==> src/rtl/headlight_pkg.sv <==
// Shared types for the turn-signal path: conditioner FSM states and the
// one-hot command encoding consumed by the tailLight sequencer.
package headlight_pkg;

  typedef enum logic [1:0] {
    IDLE   = 2'd0,
    LEFT   = 2'd1,
    RIGHT  = 2'd2,
    HAZARD = 2'd3
  } turn_state_e;

  // Command vector order is {lt, rt, haz}.
  function automatic logic [2:0] state_to_cmd(input turn_state_e st);
    logic [2:0] cmd;
    case (st)
      LEFT:    cmd = 3'b100;
      RIGHT:   cmd = 3'b010;
      HAZARD:  cmd = 3'b001;
      default: cmd = 3'b000;
    endcase
    return cmd;
  endfunction

endpackage

==> src/rtl/turn_cmd_conditioner_chk.sv <==
// Invariant monitors for the conditioner outputs and its timeout counter.
module turn_cmd_conditioner_chk #(
  parameter int TIMEOUT_CYCLES = 1000
) (
  input logic                              clk,
  input logic                              rst_n,
  input logic                              lt,
  input logic                              rt,
  input logic                              haz,
  input logic [$clog2(TIMEOUT_CYCLES)-1:0] tmo
);

  localparam int TW = $clog2(TIMEOUT_CYCLES);
  localparam logic [TW-1:0] TMO_LAST = TW'(TIMEOUT_CYCLES - 1);

  a_cmd_onehot0: assert property (@(posedge clk) disable iff (!rst_n)
    $onehot0({lt, rt, haz}));

  a_tmo_in_range: assert property (@(posedge clk) disable iff (!rst_n)
    tmo <= TMO_LAST);

  a_tmo_idle_zero: assert property (@(posedge clk) disable iff (!rst_n)
    (!lt && !rt) |-> (tmo == '0));

endmodule

==> src/rtl/turn_cmd_conditioner_switch_debounce.sv <==
// Two-flop synchronizer followed by a stable-level debouncer: the output only
// follows the input after DEBOUNCE_CYCLES consecutive differing samples.
module switch_debounce #(
  parameter int DEBOUNCE_CYCLES = 4
) (
  input  logic clk,
  input  logic rst_n,
  input  logic i_raw,
  output logic o_level
);

  localparam int CW = (DEBOUNCE_CYCLES > 2) ? $clog2(DEBOUNCE_CYCLES) : 1;
  localparam logic [CW-1:0] CNT_LAST = CW'(DEBOUNCE_CYCLES - 1);

  logic          r_sync1;
  logic          r_sync2;
  logic          r_stable;
  logic [CW-1:0] r_cnt;

  // Metastability guard for the asynchronous switch input.
  always_ff @(posedge clk or negedge rst_n) begin
    if (!rst_n) begin
      r_sync1 <= 1'b0;
      r_sync2 <= 1'b0;
    end else begin
      r_sync1 <= i_raw;
      r_sync2 <= r_sync1;
    end
  end

  // The run counter restarts whenever the synced level agrees with stable.
  always_ff @(posedge clk or negedge rst_n) begin
    if (!rst_n) begin
      r_stable <= 1'b0;
      r_cnt    <= '0;
    end else if (r_sync2 == r_stable) begin
      r_cnt    <= '0;
    end else if (r_cnt == CNT_LAST) begin
      r_stable <= ~r_stable;
      r_cnt    <= '0;
    end else begin
      r_cnt    <= r_cnt + CW'(1);
    end
  end

  assign o_level = r_stable;

endmodule

==> src/rtl/turn_cmd_conditioner.sv <==
// Conditions raw stalk/hazard switches into clean, mutually exclusive,
// registered lt/rt/haz commands with steering cancel and turn timeout.
module turn_cmd_conditioner
  import headlight_pkg::*;
#(
  parameter int DEBOUNCE_CYCLES = 4,
  parameter int TIMEOUT_CYCLES  = 1000
) (
  input  logic clk,
  input  logic rst,
  input  logic lt_raw,
  input  logic rt_raw,
  input  logic haz_raw,
  input  logic cancel,
  output logic lt,
  output logic rt,
  output logic haz
);

  localparam int TW = $clog2(TIMEOUT_CYCLES);
  localparam logic [TW-1:0] TMO_LAST = TW'(TIMEOUT_CYCLES - 1);

  logic w_lt_db;
  logic w_rt_db;
  logic w_haz_db;
  logic w_lt_rise;
  logic w_rt_rise;
  logic w_haz_cond;
  logic w_tmo_done;

  turn_state_e   r_state;
  logic [TW-1:0] r_tmo;
  logic          r_lt_prev;
  logic          r_rt_prev;
  logic          r_lt;
  logic          r_rt;
  logic          r_haz;

  switch_debounce #(.DEBOUNCE_CYCLES(DEBOUNCE_CYCLES)) u_lt_db (
    .clk     (clk),
    .rst_n   (rst),
    .i_raw   (lt_raw),
    .o_level (w_lt_db)
  );

  switch_debounce #(.DEBOUNCE_CYCLES(DEBOUNCE_CYCLES)) u_rt_db (
    .clk     (clk),
    .rst_n   (rst),
    .i_raw   (rt_raw),
    .o_level (w_rt_db)
  );

  switch_debounce #(.DEBOUNCE_CYCLES(DEBOUNCE_CYCLES)) u_haz_db (
    .clk     (clk),
    .rst_n   (rst),
    .i_raw   (haz_raw),
    .o_level (w_haz_db)
  );

  assign w_lt_rise  = w_lt_db & ~r_lt_prev;
  assign w_rt_rise  = w_rt_db & ~r_rt_prev;
  assign w_haz_cond = w_haz_db | (w_lt_db & w_rt_db);
  assign w_tmo_done = (r_tmo == TMO_LAST);

  // Turn arbitration: hazard, then hazard release, then new stalk edges,
  // then cancel/timeout. Outputs are registered copies of the next state.
  always_ff @(posedge clk or negedge rst) begin
    if (!rst) begin
      r_state   <= IDLE;
      r_tmo     <= '0;
      r_lt_prev <= 1'b0;
      r_rt_prev <= 1'b0;
      {r_lt, r_rt, r_haz} <= 3'b000;
    end else begin
      r_lt_prev <= w_lt_db;
      r_rt_prev <= w_rt_db;
      if (w_haz_cond) begin
        r_state <= HAZARD;
        r_tmo   <= '0;
        {r_lt, r_rt, r_haz} <= state_to_cmd(HAZARD);
      end else begin
        case (r_state)
          IDLE, LEFT, RIGHT: begin
            if (w_lt_rise) begin
              r_state <= LEFT;
              r_tmo   <= '0;
              {r_lt, r_rt, r_haz} <= state_to_cmd(LEFT);
            end else if (w_rt_rise) begin
              r_state <= RIGHT;
              r_tmo   <= '0;
              {r_lt, r_rt, r_haz} <= state_to_cmd(RIGHT);
            end else if ((r_state == IDLE) || cancel || w_tmo_done) begin
              r_state <= IDLE;
              r_tmo   <= '0;
              {r_lt, r_rt, r_haz} <= state_to_cmd(IDLE);
            end else begin
              r_state <= r_state;
              r_tmo   <= r_tmo + TW'(1);
              {r_lt, r_rt, r_haz} <= state_to_cmd(r_state);
            end
          end
          default: begin
            // Leaving hazard never resumes a turn; a fresh stalk edge is needed.
            r_state <= IDLE;
            r_tmo   <= '0;
            {r_lt, r_rt, r_haz} <= state_to_cmd(IDLE);
          end
        endcase
      end
    end
  end

  assign lt  = r_lt;
  assign rt  = r_rt;
  assign haz = r_haz;

  turn_cmd_conditioner_chk #(.TIMEOUT_CYCLES(TIMEOUT_CYCLES)) u_chk (
    .clk   (clk),
    .rst_n (rst),
    .lt    (r_lt),
    .rt    (r_rt),
    .haz   (r_haz),
    .tmo   (r_tmo)
  );

endmodule

==> config.mk <==
export PLATFORM = ihp-sg13g2
export DESIGN_NAME = turn_cmd_conditioner
export DESIGN_NICKNAME = d
export VERILOG_FILES = /design/src/rtl/headlight_pkg.sv /design/src/rtl/turn_cmd_conditioner_chk.sv /design/src/rtl/turn_cmd_conditioner_switch_debounce.sv /design/src/rtl/turn_cmd_conditioner.sv
export SDC_FILE = /design/constraint.sdc
export NUM_CORES = 1
export LEC_CHECK = 0
export ABC_AREA = 1
export BUFFER_PORTS_ARGS = -buffer_cell sg13g2_buf_2
export CORE_UTILIZATION = 50
export CTS_CLUSTER_DIAMETER = 40
export DETAILED_ROUTE_END_ITERATION = 12
export PLACE_DENSITY = 0.8
export SYNTH_ARGS = -nofsm -noshare
export SYNTH_HDL_FRONTEND = slang
export SYNTH_HIERARCHICAL = 1
export SYNTH_SLANG_ARGS = --single-unit
==> constraint.sdc <==
create_clock -name clk -period 1 [get_ports clk]
set_input_delay 0.1 -clock clk [delete_from_list [all_inputs] [get_ports clk]]
set_output_delay 0.1 -clock clk [all_outputs]
set_load 0.01 [all_outputs]
======== Word level (Yosys, flattened, before mapping) ========
Cells that the tools add are included.
cells by class
  add/subtract/negate cells ............... 4
  eq/ne operators ......................... 11
  muxes and demuxes ....................... 32
  bitwise logic cells ..................... 12
  reduce and logical (&&, ||, !) cells .... 7
operators by type and width
  cell                                                                    number
  10-bit 2-to-1 mux                                                       5
  2-bit 2-to-1 mux                                                        11
  1-bit 2-to-1 mux                                                        15
  10-bit by 1-bit adder with 10-bit output (second input constant)        1
  10-bit equality test (second input constant)                            1
  2-bit equality test (second input constant)                             5
  3-bit one-hot mux with 3 select lines                                   1
  1-bit inverter                                                          8
  2-bit by 1-bit adder with 2-bit output (second input constant)          3
  2-bit AND reduction                                                     3
  5-bit != test (second input constant)                                   1
  1-bit bitwise AND                                                       3
  1-bit equality test                                                     3
  3-bit OR reduction                                                      1
  2-bit by 1-bit equality test with 1-bit output (second input constant)  1
  2-bit zero test                                                         1
  1-bit logical OR                                                        2
  1-bit bitwise OR                                                        1
storage, ports and cells
  flip-flop bits (word level) ............. 32
  input bits .............................. 6
  output and inout port bits .............. 3
  word-level logic and storage cells ...... 85

======== Depth between registers and ports, before layout ========
Gate-level depths: netlist of the first run.
  depth after elaboration ................. 8
  mapped depth ............................ 7
  depth with buffers taken out ............ 7

======== Cells and area by module ========
The synthesis of the first run kept the hierarchy.
modules (own cells, without submodules)
  module                times used  cells an instance  area each (um2)  seq. area each (um2)
  turn_cmd_conditioner  1           93                 1458.8           832.8
  switch_debounce       3           13                 319.3            244.9

======== Worst setup path after synthesis of the first run ========
OpenSTA, ideal clock, no wires.
  path type ............................... register to register
  start ................................... reg r_tmo[0]
  end ..................................... reg r_tmo[9]
  data arrival time ....................... 0.835 ns
  required time ........................... 0.879 ns
  setup slack ............................. 0.044 ns
  stages on the path, launching flop included .. 6
  period minus slack after synthesis ...... 0.956 ns
  cell sequence ........................... dfrbpq_1 > nand3_1 > nor3_2 > nand3_1 > xnor2_1 > nor2_2
on the way
  longest elaborated chain between the ends .. 7
  elaborated cells between the ends (all ways) .. 8
ends and longest elaborated chain
  item                                                                              RTL line                    RTL
  from (decl)                                                                       turn_cmd_conditioner.sv:32  logic [TW-1:0] r_tmo;
  from (signal assigned)                                                            turn_cmd_conditioner.sv:98  r_tmo <= r_tmo + TW'(1);
  branches (longest 2 deep; another with 10-bit by 1-bit adder with 10-bit output)  n/a
  10-bit 2-to-1 mux *                                                               turn_cmd_conditioner.sv:92  end else if ((r_state == IDLE) || cancel || w_tmo_done) begin
  10-bit 2-to-1 mux *                                                               turn_cmd_conditioner.sv:88  end else if (w_rt_rise) begin
  10-bit 2-to-1 mux *                                                               turn_cmd_conditioner.sv:84  if (w_lt_rise) begin
  10-bit 2-to-1 mux *                                                               turn_cmd_conditioner.sv:82  case (r_state)
  10-bit 2-to-1 mux *                                                               turn_cmd_conditioner.sv:77  if (w_haz_cond) begin
Mark *: on every way between the ends.
A chain may end at the register's enable or synchronous reset.

======== Worst setup path in the final report of the first run ========
  start ................................... reg u_rt_db.r_stable (netlist: u_rt_db/o_level)
  end ..................................... reg r_tmo[4]
on the way
  longest elaborated chain between the ends .. 5
  elaborated cells between the ends (all ways) .. 7
ends and longest elaborated chain
  item                    RTL line                                    RTL
  from (decl)             turn_cmd_conditioner_switch_debounce.sv:17  logic r_stable;
  from (signal assigned)  turn_cmd_conditioner_switch_debounce.sv:39  r_stable <= ~r_stable;
  1-bit bitwise AND       turn_cmd_conditioner.sv:61                  assign w_rt_rise = w_rt_db & ~r_rt_prev;
  10-bit 2-to-1 mux       turn_cmd_conditioner.sv:88
  10-bit 2-to-1 mux       turn_cmd_conditioner.sv:84
  10-bit 2-to-1 mux       turn_cmd_conditioner.sv:82
  10-bit 2-to-1 mux *     turn_cmd_conditioner.sv:77
Every way passes the cells marked *; elsewhere a longest branch is shown, timed or not.

==> impl_metrics.json, run 1 <==
{
  "die-width_um": 105,
  "avgViaCountPerCell": 5.76,
  "portBuffers": 8,
  "drt_wl_total_um": 3660,
  "max_freq_mhz": 966,
  "violations": "negative setup slack",
  "ant_nets": 0,
  "synth_top_area_share_pct": 64.9,
  "fillers": 230,
  "dieHeight_um": 105,
  "drt_iter0_markers": 67,
  "drc": 0,
  "row_count": 18,
  "slew_viol_final": 0,
  "drt-wirelength-per-cell_um": 19.7,
  "r2r_start": "u_rt_db/o_level",
  "layout_setup_ws_ns": -0.0357,
  "power_leakage_nw": 129,
  "final_cell_mix": "buf_1, dfrbpq_1, nand2_1, nor2_1, buf_2",
  "setup_violations": 1,
  "post-route-util_pct": 61.8,
  "core_um2": 4700,
  "diodes": 0,
  "power.switching_w": 0.000778,
  "htree_levels": 3,
  "synthesis.area_um2": 2420,
  "grt.overflow.total": 0,
  "ys_seq_area_share_pct": 64.9,
  "layout-drive-gt1-share_pct": 16.1,
  "rsz0062_at_grt": "true",
  "critPathTopFamily": "simple AND/OR/NAND/NOR gates",
  "vdd.ir_drop.worst_uv": 6610,
  "start_kind": "register",
  "worstSetupPathType": "reg -> reg",
  "io_pins": 9,
  "pre_cts_slack_ns": -0.0654,
  "vias": 1071,
  "track_usage_pct": 5.00,
  "place_congestion": 0.455,
  "hold_class": "in -> async",
  "critPathMaxStageDelay_ns": 0.20,
  "synthCells": 132,
  "ys_ff_latch": 32,
  "crit_path_cell_trace": "a21oi_2 -> nand3_1 -> a21oi_2 -> buf_1 -> nand3_1 -> nor2_1",
  "synth.largest_area_cell": "dfrbpq_1",
  "hold_viol_final": 0,
  "clock_latency_ns": 0.23,
  "path_max_fanout": 5,
  "maxCapViolCount": 0,
  "r2r_setup_slack_ns": -0.04,
  "die_area_um2": 10900,
  "clockBufferDepth": 2,
  "layout_min_cycle_time_ns": 1.04,
  "cp.buffers_inverters": 1,
  "yosysWarnings": 6,
  "finClkSkew_ns": 0.00696,
  "startpoint": "u_rt_db/o_level",
  "cp.required_ns": 1.10,
  "cts.sinks": 32,
  "arrival_ns": 1.14,
  "p_comb_share_pct": 20.7,
  "r2r_cells": 6,
  "status": "complete, but fails checks",
  "drtPass1Iterations": 4,
  "relSlewSlack_pct": 90.9,
  "synth_area_leaders": "dfrbpq_1, nand2_1, nor2_1",
  "grt_pass1_wl_um": 5840,
  "grt_pass1_vias": 1059,
  "root_buffer": "buf_2",
  "worst_slew_pin_slew_ns": 0.227,
  "synth.avg_cell_area_um2": 18.3,
  "layout.nets": 194,
  "seqPwrFrac_pct": 66.4,
  "synthDistinctLibCells": 15,
  "num_tap_cells": 0,
  "cp_slowest_cell": "dfrbpq_1",
  "path_clk_slew_ns": 0.05,
  "min_period_over_period_pct": 104,
  "synth_fp_nets": 138,
  "p_int_w": 0.00263,
  "syn_to_final_growth_pct": 20.2,
  "drv_fanout": 0,
  "swShare_pct": 22.8,
  "p_per_area_nw_per_um2": 1170,
  "cts_buffers": 9,
  "p_clk_share_pct": 12.9,
  "cts_tree": "built",
  "grt_start_max_net_pins": 9,
  "start_util_pct": 51.4,
  "endpoint_kind": "register",
  "hpwlAfterDp_um": 2450,
  "r2r-end": "r_tmo[4]",
  "final_common_cell": "buf_1",
  "antenna_found_initial": 0
}
## power groups by stage
| stage | Clock (W) | Sequential, W | Combinational [W] |
|---|---|---|---|
| after floorplan | 0 | 0.00228 | 0.000339 |
| after global placement | 0 | 0.00227 | 0.000570 |
| after detailed placement | 0 | 0.00228 | 0.000617 |
| after CTS | 0.000449 | 0.00226 | 0.000681 |
| after global routing | 0.000504 | 0.00229 | 0.000786 |
| final | 0.000439 | 0.00227 | 0.000707 |
## stage by stage
stage | hold WS (ns) | power, W | TNS, ns | cell area [um^2] | instances
after global placement | 0.184 | 0.00284 | 0 | 2650 | 162
after detailed placement | 0.184 | 0.00290 | -0.392 | 2650 | 162
after CTS | 0.0900 | 0.00339 | 0 | 2840 | 179
after global routing | 0.0691 | 0.00358 | -0.0890 | 2900 | 186
final | 0.0852 | 0.00341 | -0.0357 | 2900 | 186
after floorplan | 0.132 | 0.00262 | 0 | 2420 | 132
## sequential cells by signal, indices dropped and copies added, names as in the netlist
| name | flops |
|---|---|
| u_rt_db/r_sync2 | 1 |
| u_rt_db/r_cnt | 2 |
| r_tmo | 10 |
| u_lt_db/r_sync2 | 1 |
| r_lt_prev | 1 |
| u_haz_db/r_cnt | 2 |
| u_lt_db/o_level | 1 |
| u_haz_db/r_sync2 | 1 |
| u_haz_db/o_level | 1 |
| u_haz_db/r_sync1 | 1 |
| r_rt_prev | 1 |
| u_lt_db/r_sync1 | 1 |
| u_rt_db/o_level | 1 |
| r_state | 2 |
| u_rt_db/r_sync1 | 1 |
| haz | 1 |
| u_lt_db/r_cnt | 2 |
| rt | 1 |
| lt | 1 |
## repair_timing
action | in CTS | in global routing
endpoints found under the hold margin | 3 | 0
setup buffers | 5 | 7
hold buffers | 3 | 0
resized for setup | 2 | 5
pin swaps | 3 | 6
cloned | 0 | 0
endpoints found under the setup margin | 10 | 12
## how the worst max path moves through the flow
stage,slack (ns),cells after the start,endpoint
detailed placement,-0.07,5,r_tmo[7]
global route,-0.07,6,r_tmo[4]
global placement,0.03,5,r_tmo[7]
floorplan,0.04,5,r_tmo[9]
CTS,0.03,7,r_tmo[8]
finish,-0.04,6,r_tmo[4]
## cells by family (layout without fill, tap and decap cells)
group                  after synthesis  count (layout)  synth area share, %
AND/OR/NAND/NOR                     67              67                 22.4
flip-flops                          32              32                 64.9
buffers and inverters               14              68                 3.15
XOR/XNOR                            11              11                 6.61
AO/OA/AOI/OAI                        8               8                 3.00
## routing by layer
layer   share of wire (%)  up-vias  global-route usage (%)  routed length (um)
Metal5              0.027        -                       0                   1
Metal4                5.7        4                       0                 210
Metal3                 39       32                    7.21                1420
Metal2                 55      482                    13.6                2030
Metal1                  -      553                       -                   -
## cells in the mapped netlist, drive strengths merged
cell and count:
a21oi 7, dfrbpq 32, inv 14, nand2 25, nand3 12, nand4 3
nor2 23, nor2b 1, nor3 3, o21ai 1, xnor2 10, xor2 1
## layout make-up
type | instances | area (um^2) | share of cell area, %
inverter | 14 | 76.2 | 2.62
clock buffer | 9 | 81.6 | 2.81
sequential | 32 | 1570 | 54.2
timing repair buffer | 45 | 379 | 13.1
multi-input combinational | 86 | 795 | 27.4
Power figures use the tool's default switching activity.
==> inputs of run 2 (changes only) <==
--- a/config.mk
+++ b/config.mk
@@ -8,6 +8,7 @@
 export ABC_AREA = 1
 export BUFFER_PORTS_ARGS = -buffer_cell sg13g2_buf_2
 export CORE_UTILIZATION = 50
+export CTS_BUF_LIST = sg13g2_buf_8 sg13g2_buf_16
 export CTS_CLUSTER_DIAMETER = 40
 export DETAILED_ROUTE_END_ITERATION = 12
 export PLACE_DENSITY = 0.8
==> run 2 against run 1 <==
The run still ends with negative setup slack unresolved. Die area is the same. Sequential cell count is the same. Via count grew 0.19%. Sequential power is essentially flat. Critical endpoint is now r_tmo[8]. Highest routed layer is now Metal4.
==> impl_metrics.json, run 2 (synthesis gave the netlist of run 1 again) <==
{
  "p_comb_share_pct": 17.8,
  "die_area_um2": 10900,
  "htree_levels": 3,
  "crit_path_cell_trace": "nand3_1 -> nor3_2 -> buf_2 -> nand3_1 -> nor2_1 -> nor2_1 -> nor2_1",
  "post-route-util_pct": 62.9,
  "cp_common_cell": "nor2_1",
  "start_util_pct": 51.4,
  "pre_cts_slack_ns": -0.0654,
  "drv_fanout": 0,
  "metal2_usage_pct": 14.5,
  "dieHeight_um": 105,
  "r2r-end": "r_tmo[8]",
  "final_cell_area_um2": 2960,
  "status": "complete, but fails checks",
  "power.switching_w": 0.000862,
  "final_cell_mix": "dfrbpq_1, buf_1, nand2_1, nor2_1, inv_1",
  "path_max_fanout": 4,
  "gr-usage-metal4_pct": 0,
  "maxCapViolCount": 0,
  "min_period_over_period_pct": 101,
  "max_freq_mhz": 990,
  "critPathMaxStageDelay_ns": 0.19,
  "layout.nets": 187,
  "start_kind": "register",
  "vias": 1073,
  "ant_nets": 0,
  "grt_start_max_net_pins": 9,
  "cts.sinks": 32,
  "endpoint": "r_tmo[8]",
  "finClkSkew_ns": 0.00256,
  "cp_slowest_cell": "dfrbpq_2",
  "p_clk_share_pct": 25.0,
  "r2r_cells": 7,
  "layout-drive-gt1-share_pct": 16.8,
  "p_per_area_nw_per_um2": 1350,
  "layout_min_cycle_time_ns": 1.01,
  "regMostFlops": "r_tmo",
  "relSlewSlack_pct": 90.8,
  "r2r_setup_slack_ns": -0.01,
  "clockBufferDepth": 2,
  "seqPwrFrac_pct": 57.2,
  "arrival_ns": 1.05,
  "track_usage_pct": 5.14,
  "cts_buffers": 9,
  "grt_pass1_vias": 1038,
  "num_tap_cells": 0,
  "drt-wirelength-per-cell_um": 20.8,
  "core_um2": 4700,
  "root_buffer": "buf_8",
  "hold_buffers": 0,
  "stdcell_count": 179,
  "cp.buffers_inverters": 1,
  "cp.required_ns": 1.04,
  "placed_cell_area_um2": 2650,
  "drt_iter0_markers": 70,
  "busiest_layer": "Metal2",
  "crit_cells": 7,
  "drtPass1Iterations": 4,
  "cts_tree": "built",
  "layout_setup_ws_ns": -0.0102,
  "io_pins": 9,
  "rsz0062_at_grt": "true",
  "path_clk_slew_ns": 0.03,
  "clock_latency_ns": 0.17,
  "antenna_found_initial": 0,
  "drt_wl_total_um": 3720,
  "critPathTopFamily": "simple AND/OR/NAND/NOR gates",
  "worst_slew_pin_slew_ns": 0.231,
  "endpoint_kind": "register",
  "worstSetupPathType": "reg -> reg",
  "syn_to_final_growth_pct": 22.4,
  "swShare_pct": 21.7,
  "startpoint": "r_tmo[0]",
  "placed_cells": 162,
  "largest_reg_flops": 10,
  "setup_violations": 1,
  "row_count": 18,
  "r2r_start": "r_tmo[0]",
  "avgViaCountPerCell": 5.99,
  "hold_viol_final": 0,
  "violations": "negative setup slack",
  "diodes": 0,
  "vdd.ir_drop.worst_uv": 6470,
  "slew_viol_final": 0,
  "hpwlAfterDp_um": 2450,
  "drc": 0,
  "hold_class": "in -> reg",
  "place_congestion": 0.455,
  "die-width_um": 105,
  "power_leakage_nw": 130,
  "portBuffers": 8,
  "final_common_cell": "dfrbpq_1",
  "p_int_w": 0.00312,
  "grt_pass1_wl_um": 5860,
  "metal3_usage_pct": 7.04,
  "grt.overflow.total": 0
}
run 2: cell types whose count changed in the layout (fill, tap and decap cells not counted), sizes merged:
cell	change
buf	-4
dlygate4sd3	-3
run 2: per-layer routing:
metal | vias to the layer above | routed length (um)
Metal1 | 544 | -
Metal2 | 491 | 2100
Metal3 | 38 | 1470
Metal4 | 0 | 157
Metal5 | - | 0
run 2: power by group through the flow:
stage               Sequential, W  Clock (W)  Combinational [W]
finish                    0.00228   0.000995           0.000707
global route              0.00230    0.00106           0.000781
detailed placement        0.00228          0           0.000617
CTS                       0.00227    0.00101           0.000646
global placement          0.00227          0           0.000570
floorplan                 0.00228          0           0.000339
run 2: area by class of cell:
class / instances / area [um^2]
multi-input cells: 86 / 798
clock buffers: 9 / 212
repair buffers: 38 / 301
fillers: 216 / 1740
inverters: 14 / 76.2
flip-flops and latches: 32 / 1570
run 2: worst min path at each step:
stage                                from               end  slack (ns)  cells after the start
after floorplan                   haz_raw  u_haz_db/r_sync1        0.13                      0
after global placement    u_lt_db/r_sync1   u_lt_db/r_sync2        0.18                      0
after detailed placement  u_lt_db/r_sync1   u_lt_db/r_sync2        0.18                      0
after CTS                          rt_raw   u_rt_db/r_sync1        0.01                      1
after global routing               rt_raw   u_rt_db/r_sync1       0.006                      1
final                              rt_raw   u_rt_db/r_sync1        0.02                      1
run 2: through the flow:
step | setup TNS, ns | total power (W) | hold slack [ns]
2_1_floorplan | 0 | 0.00262 | 0.132
3_3_place_gp | 0 | 0.00284 | 0.184
3_5_place_dp | -0.392 | 0.00290 | 0.184
4_1_cts | 0 | 0.00392 | 0.0141
5_1_grt | -0.0374 | 0.00415 | 0.00555
6_report | -0.0102 | 0.00398 | 0.0196
run 2: what timing repair did:
item | 4_1_cts | 5_1_grt
pin swaps | 1 | 9
resized for setup | 1 | 6
endpoints found under the setup margin | 9 | 13
setup buffers | 1 | 8
==> inputs of run 3 (changes only) <==
--- a/config.mk
+++ b/config.mk
@@ -7,11 +7,12 @@
 export LEC_CHECK = 0
 export ABC_AREA = 1
 export BUFFER_PORTS_ARGS = -buffer_cell sg13g2_buf_2
+export CAP_MARGIN = 25
 export CORE_UTILIZATION = 50
 export CTS_BUF_LIST = sg13g2_buf_8 sg13g2_buf_16
 export CTS_CLUSTER_DIAMETER = 40
 export DETAILED_ROUTE_END_ITERATION = 12
-export PLACE_DENSITY = 0.8
+export PLACE_DENSITY = 0.77
 export SYNTH_ARGS = -nofsm -noshare
 export SYNTH_HDL_FRONTEND = slang
 export SYNTH_HIERARCHICAL = 1
==> constraint.sdc (replaced) <==
create_clock -name clk -period 1.3 [get_ports clk]
set_input_delay 0.13 -clock clk [delete_from_list [all_inputs] [get_ports clk]]
set_output_delay 0.13 -clock clk [all_outputs]
set_load 0.01 [all_outputs]
==> run 3 against run 2 <==
The run now ends clean. Non-clock buffer count fell by 25. Clock skew rose by 0.0018 ns. Register-to-register slack improved by 0.21 ns. Die area did not move. Largest power group unchanged. Count of clock-buffer cells in the layout did not move.
==> impl_metrics.json, run 3 (synthesis gave the netlist of run 1 again) <==
{
  "num_tap_cells": 0,
  "tns_ns": 0,
  "vdd.ir_drop.worst_uv": 7800,
  "drt-wirelength-per-cell_um": 20.0,
  "critPathMaxStageDelay_ns": 0.25,
  "drc": 0,
  "hold_viol_final": 0,
  "p_clk_share_pct": 26.5,
  "clock_latency_ns": 0.17,
  "min_period_over_period_pct": 84.8,
  "dieHeight_um": 105,
  "drv_fanout": 0,
  "clockBufferDepth": 2,
  "power.switching_w": 0.000596,
  "metal2_usage_pct": 12.8,
  "grt_pass1_vias": 910,
  "cts.sinks": 32,
  "worst_slew_pin_slew_ns": 0.308,
  "setup_violations": 0,
  "arrival_ns": 1.13,
  "layout_min_cycle_time_ns": 1.10,
  "start_util_pct": 51.4,
  "maxCapViolCount": 0,
  "layout-drive-gt1-share_pct": 13.0,
  "ant_nets": 0,
  "die-width_um": 105,
  "power.total_w": 0.00291,
  "grt_pass1_wl_um": 5260,
  "place_congestion": 0.456,
  "finClkSkew_ns": 0.00433,
  "crit_path_cell_trace": "nand2_1 -> nor2_1 -> nand2_1 -> nor2_1 -> nor3_1 -> nand2_2 -> a21oi_1",
  "largest_reg_flops": 10,
  "die_area_um2": 10900,
  "cp_slowest_cell": "nor3_1",
  "core_um2": 4700,
  "drt_iter0_markers": 55,
  "hpwlAfterDp_um": 2240,
  "relSlewSlack_pct": 87.7,
  "endpoint_kind": "register",
  "hold_buffers": 0,
  "vias": 912,
  "layout.nets": 162,
  "grt.overflow.total": 0,
  "avgViaCountPerCell": 5.92,
  "path_max_fanout": 8,
  "slew_viol_final": 0,
  "metal3_usage_pct": 6.51,
  "syn_to_final_growth_pct": 13.3,
  "swShare_pct": 20.5,
  "busiest_layer": "Metal2",
  "diodes": 0,
  "track_usage_pct": 4.62,
  "final_common_cell": "dfrbpq_1",
  "hold_class": "in -> reg",
  "cts_setup_buffers": 0,
  "p_comb_share_pct": 12.9,
  "drt_wl_total_um": 3080,
  "row_count": 18,
  "seqPwrFrac_pct": 60.6,
  "portBuffers": 8,
  "cts-resized-gates": 0,
  "root_buffer": "buf_8",
  "multiInputGateArea_um2": 773,
  "drtPass1Iterations": 4,
  "htree_levels": 3,
  "p_int_w": 0.00231,
  "cts_tree": "built",
  "p_per_area_nw_per_um2": 1060,
  "start_kind": "register",
  "ff_latch_area_um2": 1570,
  "grt_start_max_net_pins": 9,
  "rsz0062_at_grt": "false",
  "status": "completed",
  "fillers": 248,
  "cp.required_ns": 1.33,
  "max_freq_mhz": 907,
  "io_pins": 9,
  "final_cell_mix": "dfrbpq_1, nand2_1, nor2_1, inv_1, nand3_1",
  "path_clk_slew_ns": 0.03,
  "regMostFlops": "r_tmo",
  "antenna_found_initial": 0,
  "power_leakage_nw": 136,
  "worstSetupPathType": "reg -> reg",
  "gr-usage-metal4_pct": 0,
  "cts_buffers": 9
}
run 3: cell types whose count changed in the layout (fill, tap and decap cells not counted), sizes merged:
cell  previous run  this run
buf             47        22
run 3: power groups by stage:
stage / clock network (W) / registers, W / logic [W]
6_report: 0.000772 / 0.00176 / 0.000375
5_1_grt: 0.000833 / 0.00178 / 0.000431
4_1_cts: 0.000788 / 0.00176 / 0.000379
3_5_place_dp: 0 / 0.00177 / 0.000375
3_3_place_gp: 0 / 0.00176 / 0.000357
2_1_floorplan: 0 / 0.00176 / 0.000261
run 3: area by class of cell:
class | count | share of cell area [%]
flip-flops and latches | 32 | 57.3
repair buffers | 13 | 3.98
multi-input cells | 86 | 28.2
clock buffers | 9 | 7.75
inverters | 14 | 2.78
run 3: critical path, delay by kind of cell, from the launching register on:
family	cells	cell delay, ns
AND/OR/NAND/NOR	6	0.66
flip-flops	1	0.20
AO/OA/AOI/OAI	1	0.10
run 3: path summary, 6_finish.rpt:
path / startpoint / end / slack (ns) / cells past startpoint
min in group asynchronous: rst / u_haz_db/r_cnt[1] / 0.20 / 1
worst min register to register: u_rt_db/r_sync1 / u_rt_db/r_sync2 / 0.19 / 0
max in group asynchronous: rst / r_tmo[9] / 0.80 / 2
worst max register to register: r_tmo[0] / r_tmo[7] / 0.20 / 7
worst max-delay path: r_tmo[0] / r_tmo[7] / 0.20 / 7
worst min-delay path: lt_raw / u_lt_db/r_sync1 / 0.05 / 1
run 3: through the flow:
| stage | cell area [um^2] | std cells | util [%] | hold slack [ns] | setup slack [ns] |
|---|---|---|---|---|---|
| 2_1_floorplan | 2420 | 132 | - | 0.162 | 0.344 |
| 3_3_place_gp | 2530 | 145 | 53.7 | 0.186 | 0.234 |
| 3_5_place_dp | 2530 | 145 | 53.7 | 0.187 | 0.211 |
| 4_1_cts | 2740 | 154 | 58.2 | 0.0422 | 0.198 |
| 5_1_grt | 2740 | 154 | 58.2 | 0.0307 | 0.0423 |
| 6_report | 2740 | 154 | 58.2 | 0.0491 | 0.198 |
run 3: layer usage:
layer	wire length (um)	up-vias
Metal5	0	-
Metal4	54	0
Metal3	1300	15
Metal2	1730	402
Metal1	-	495
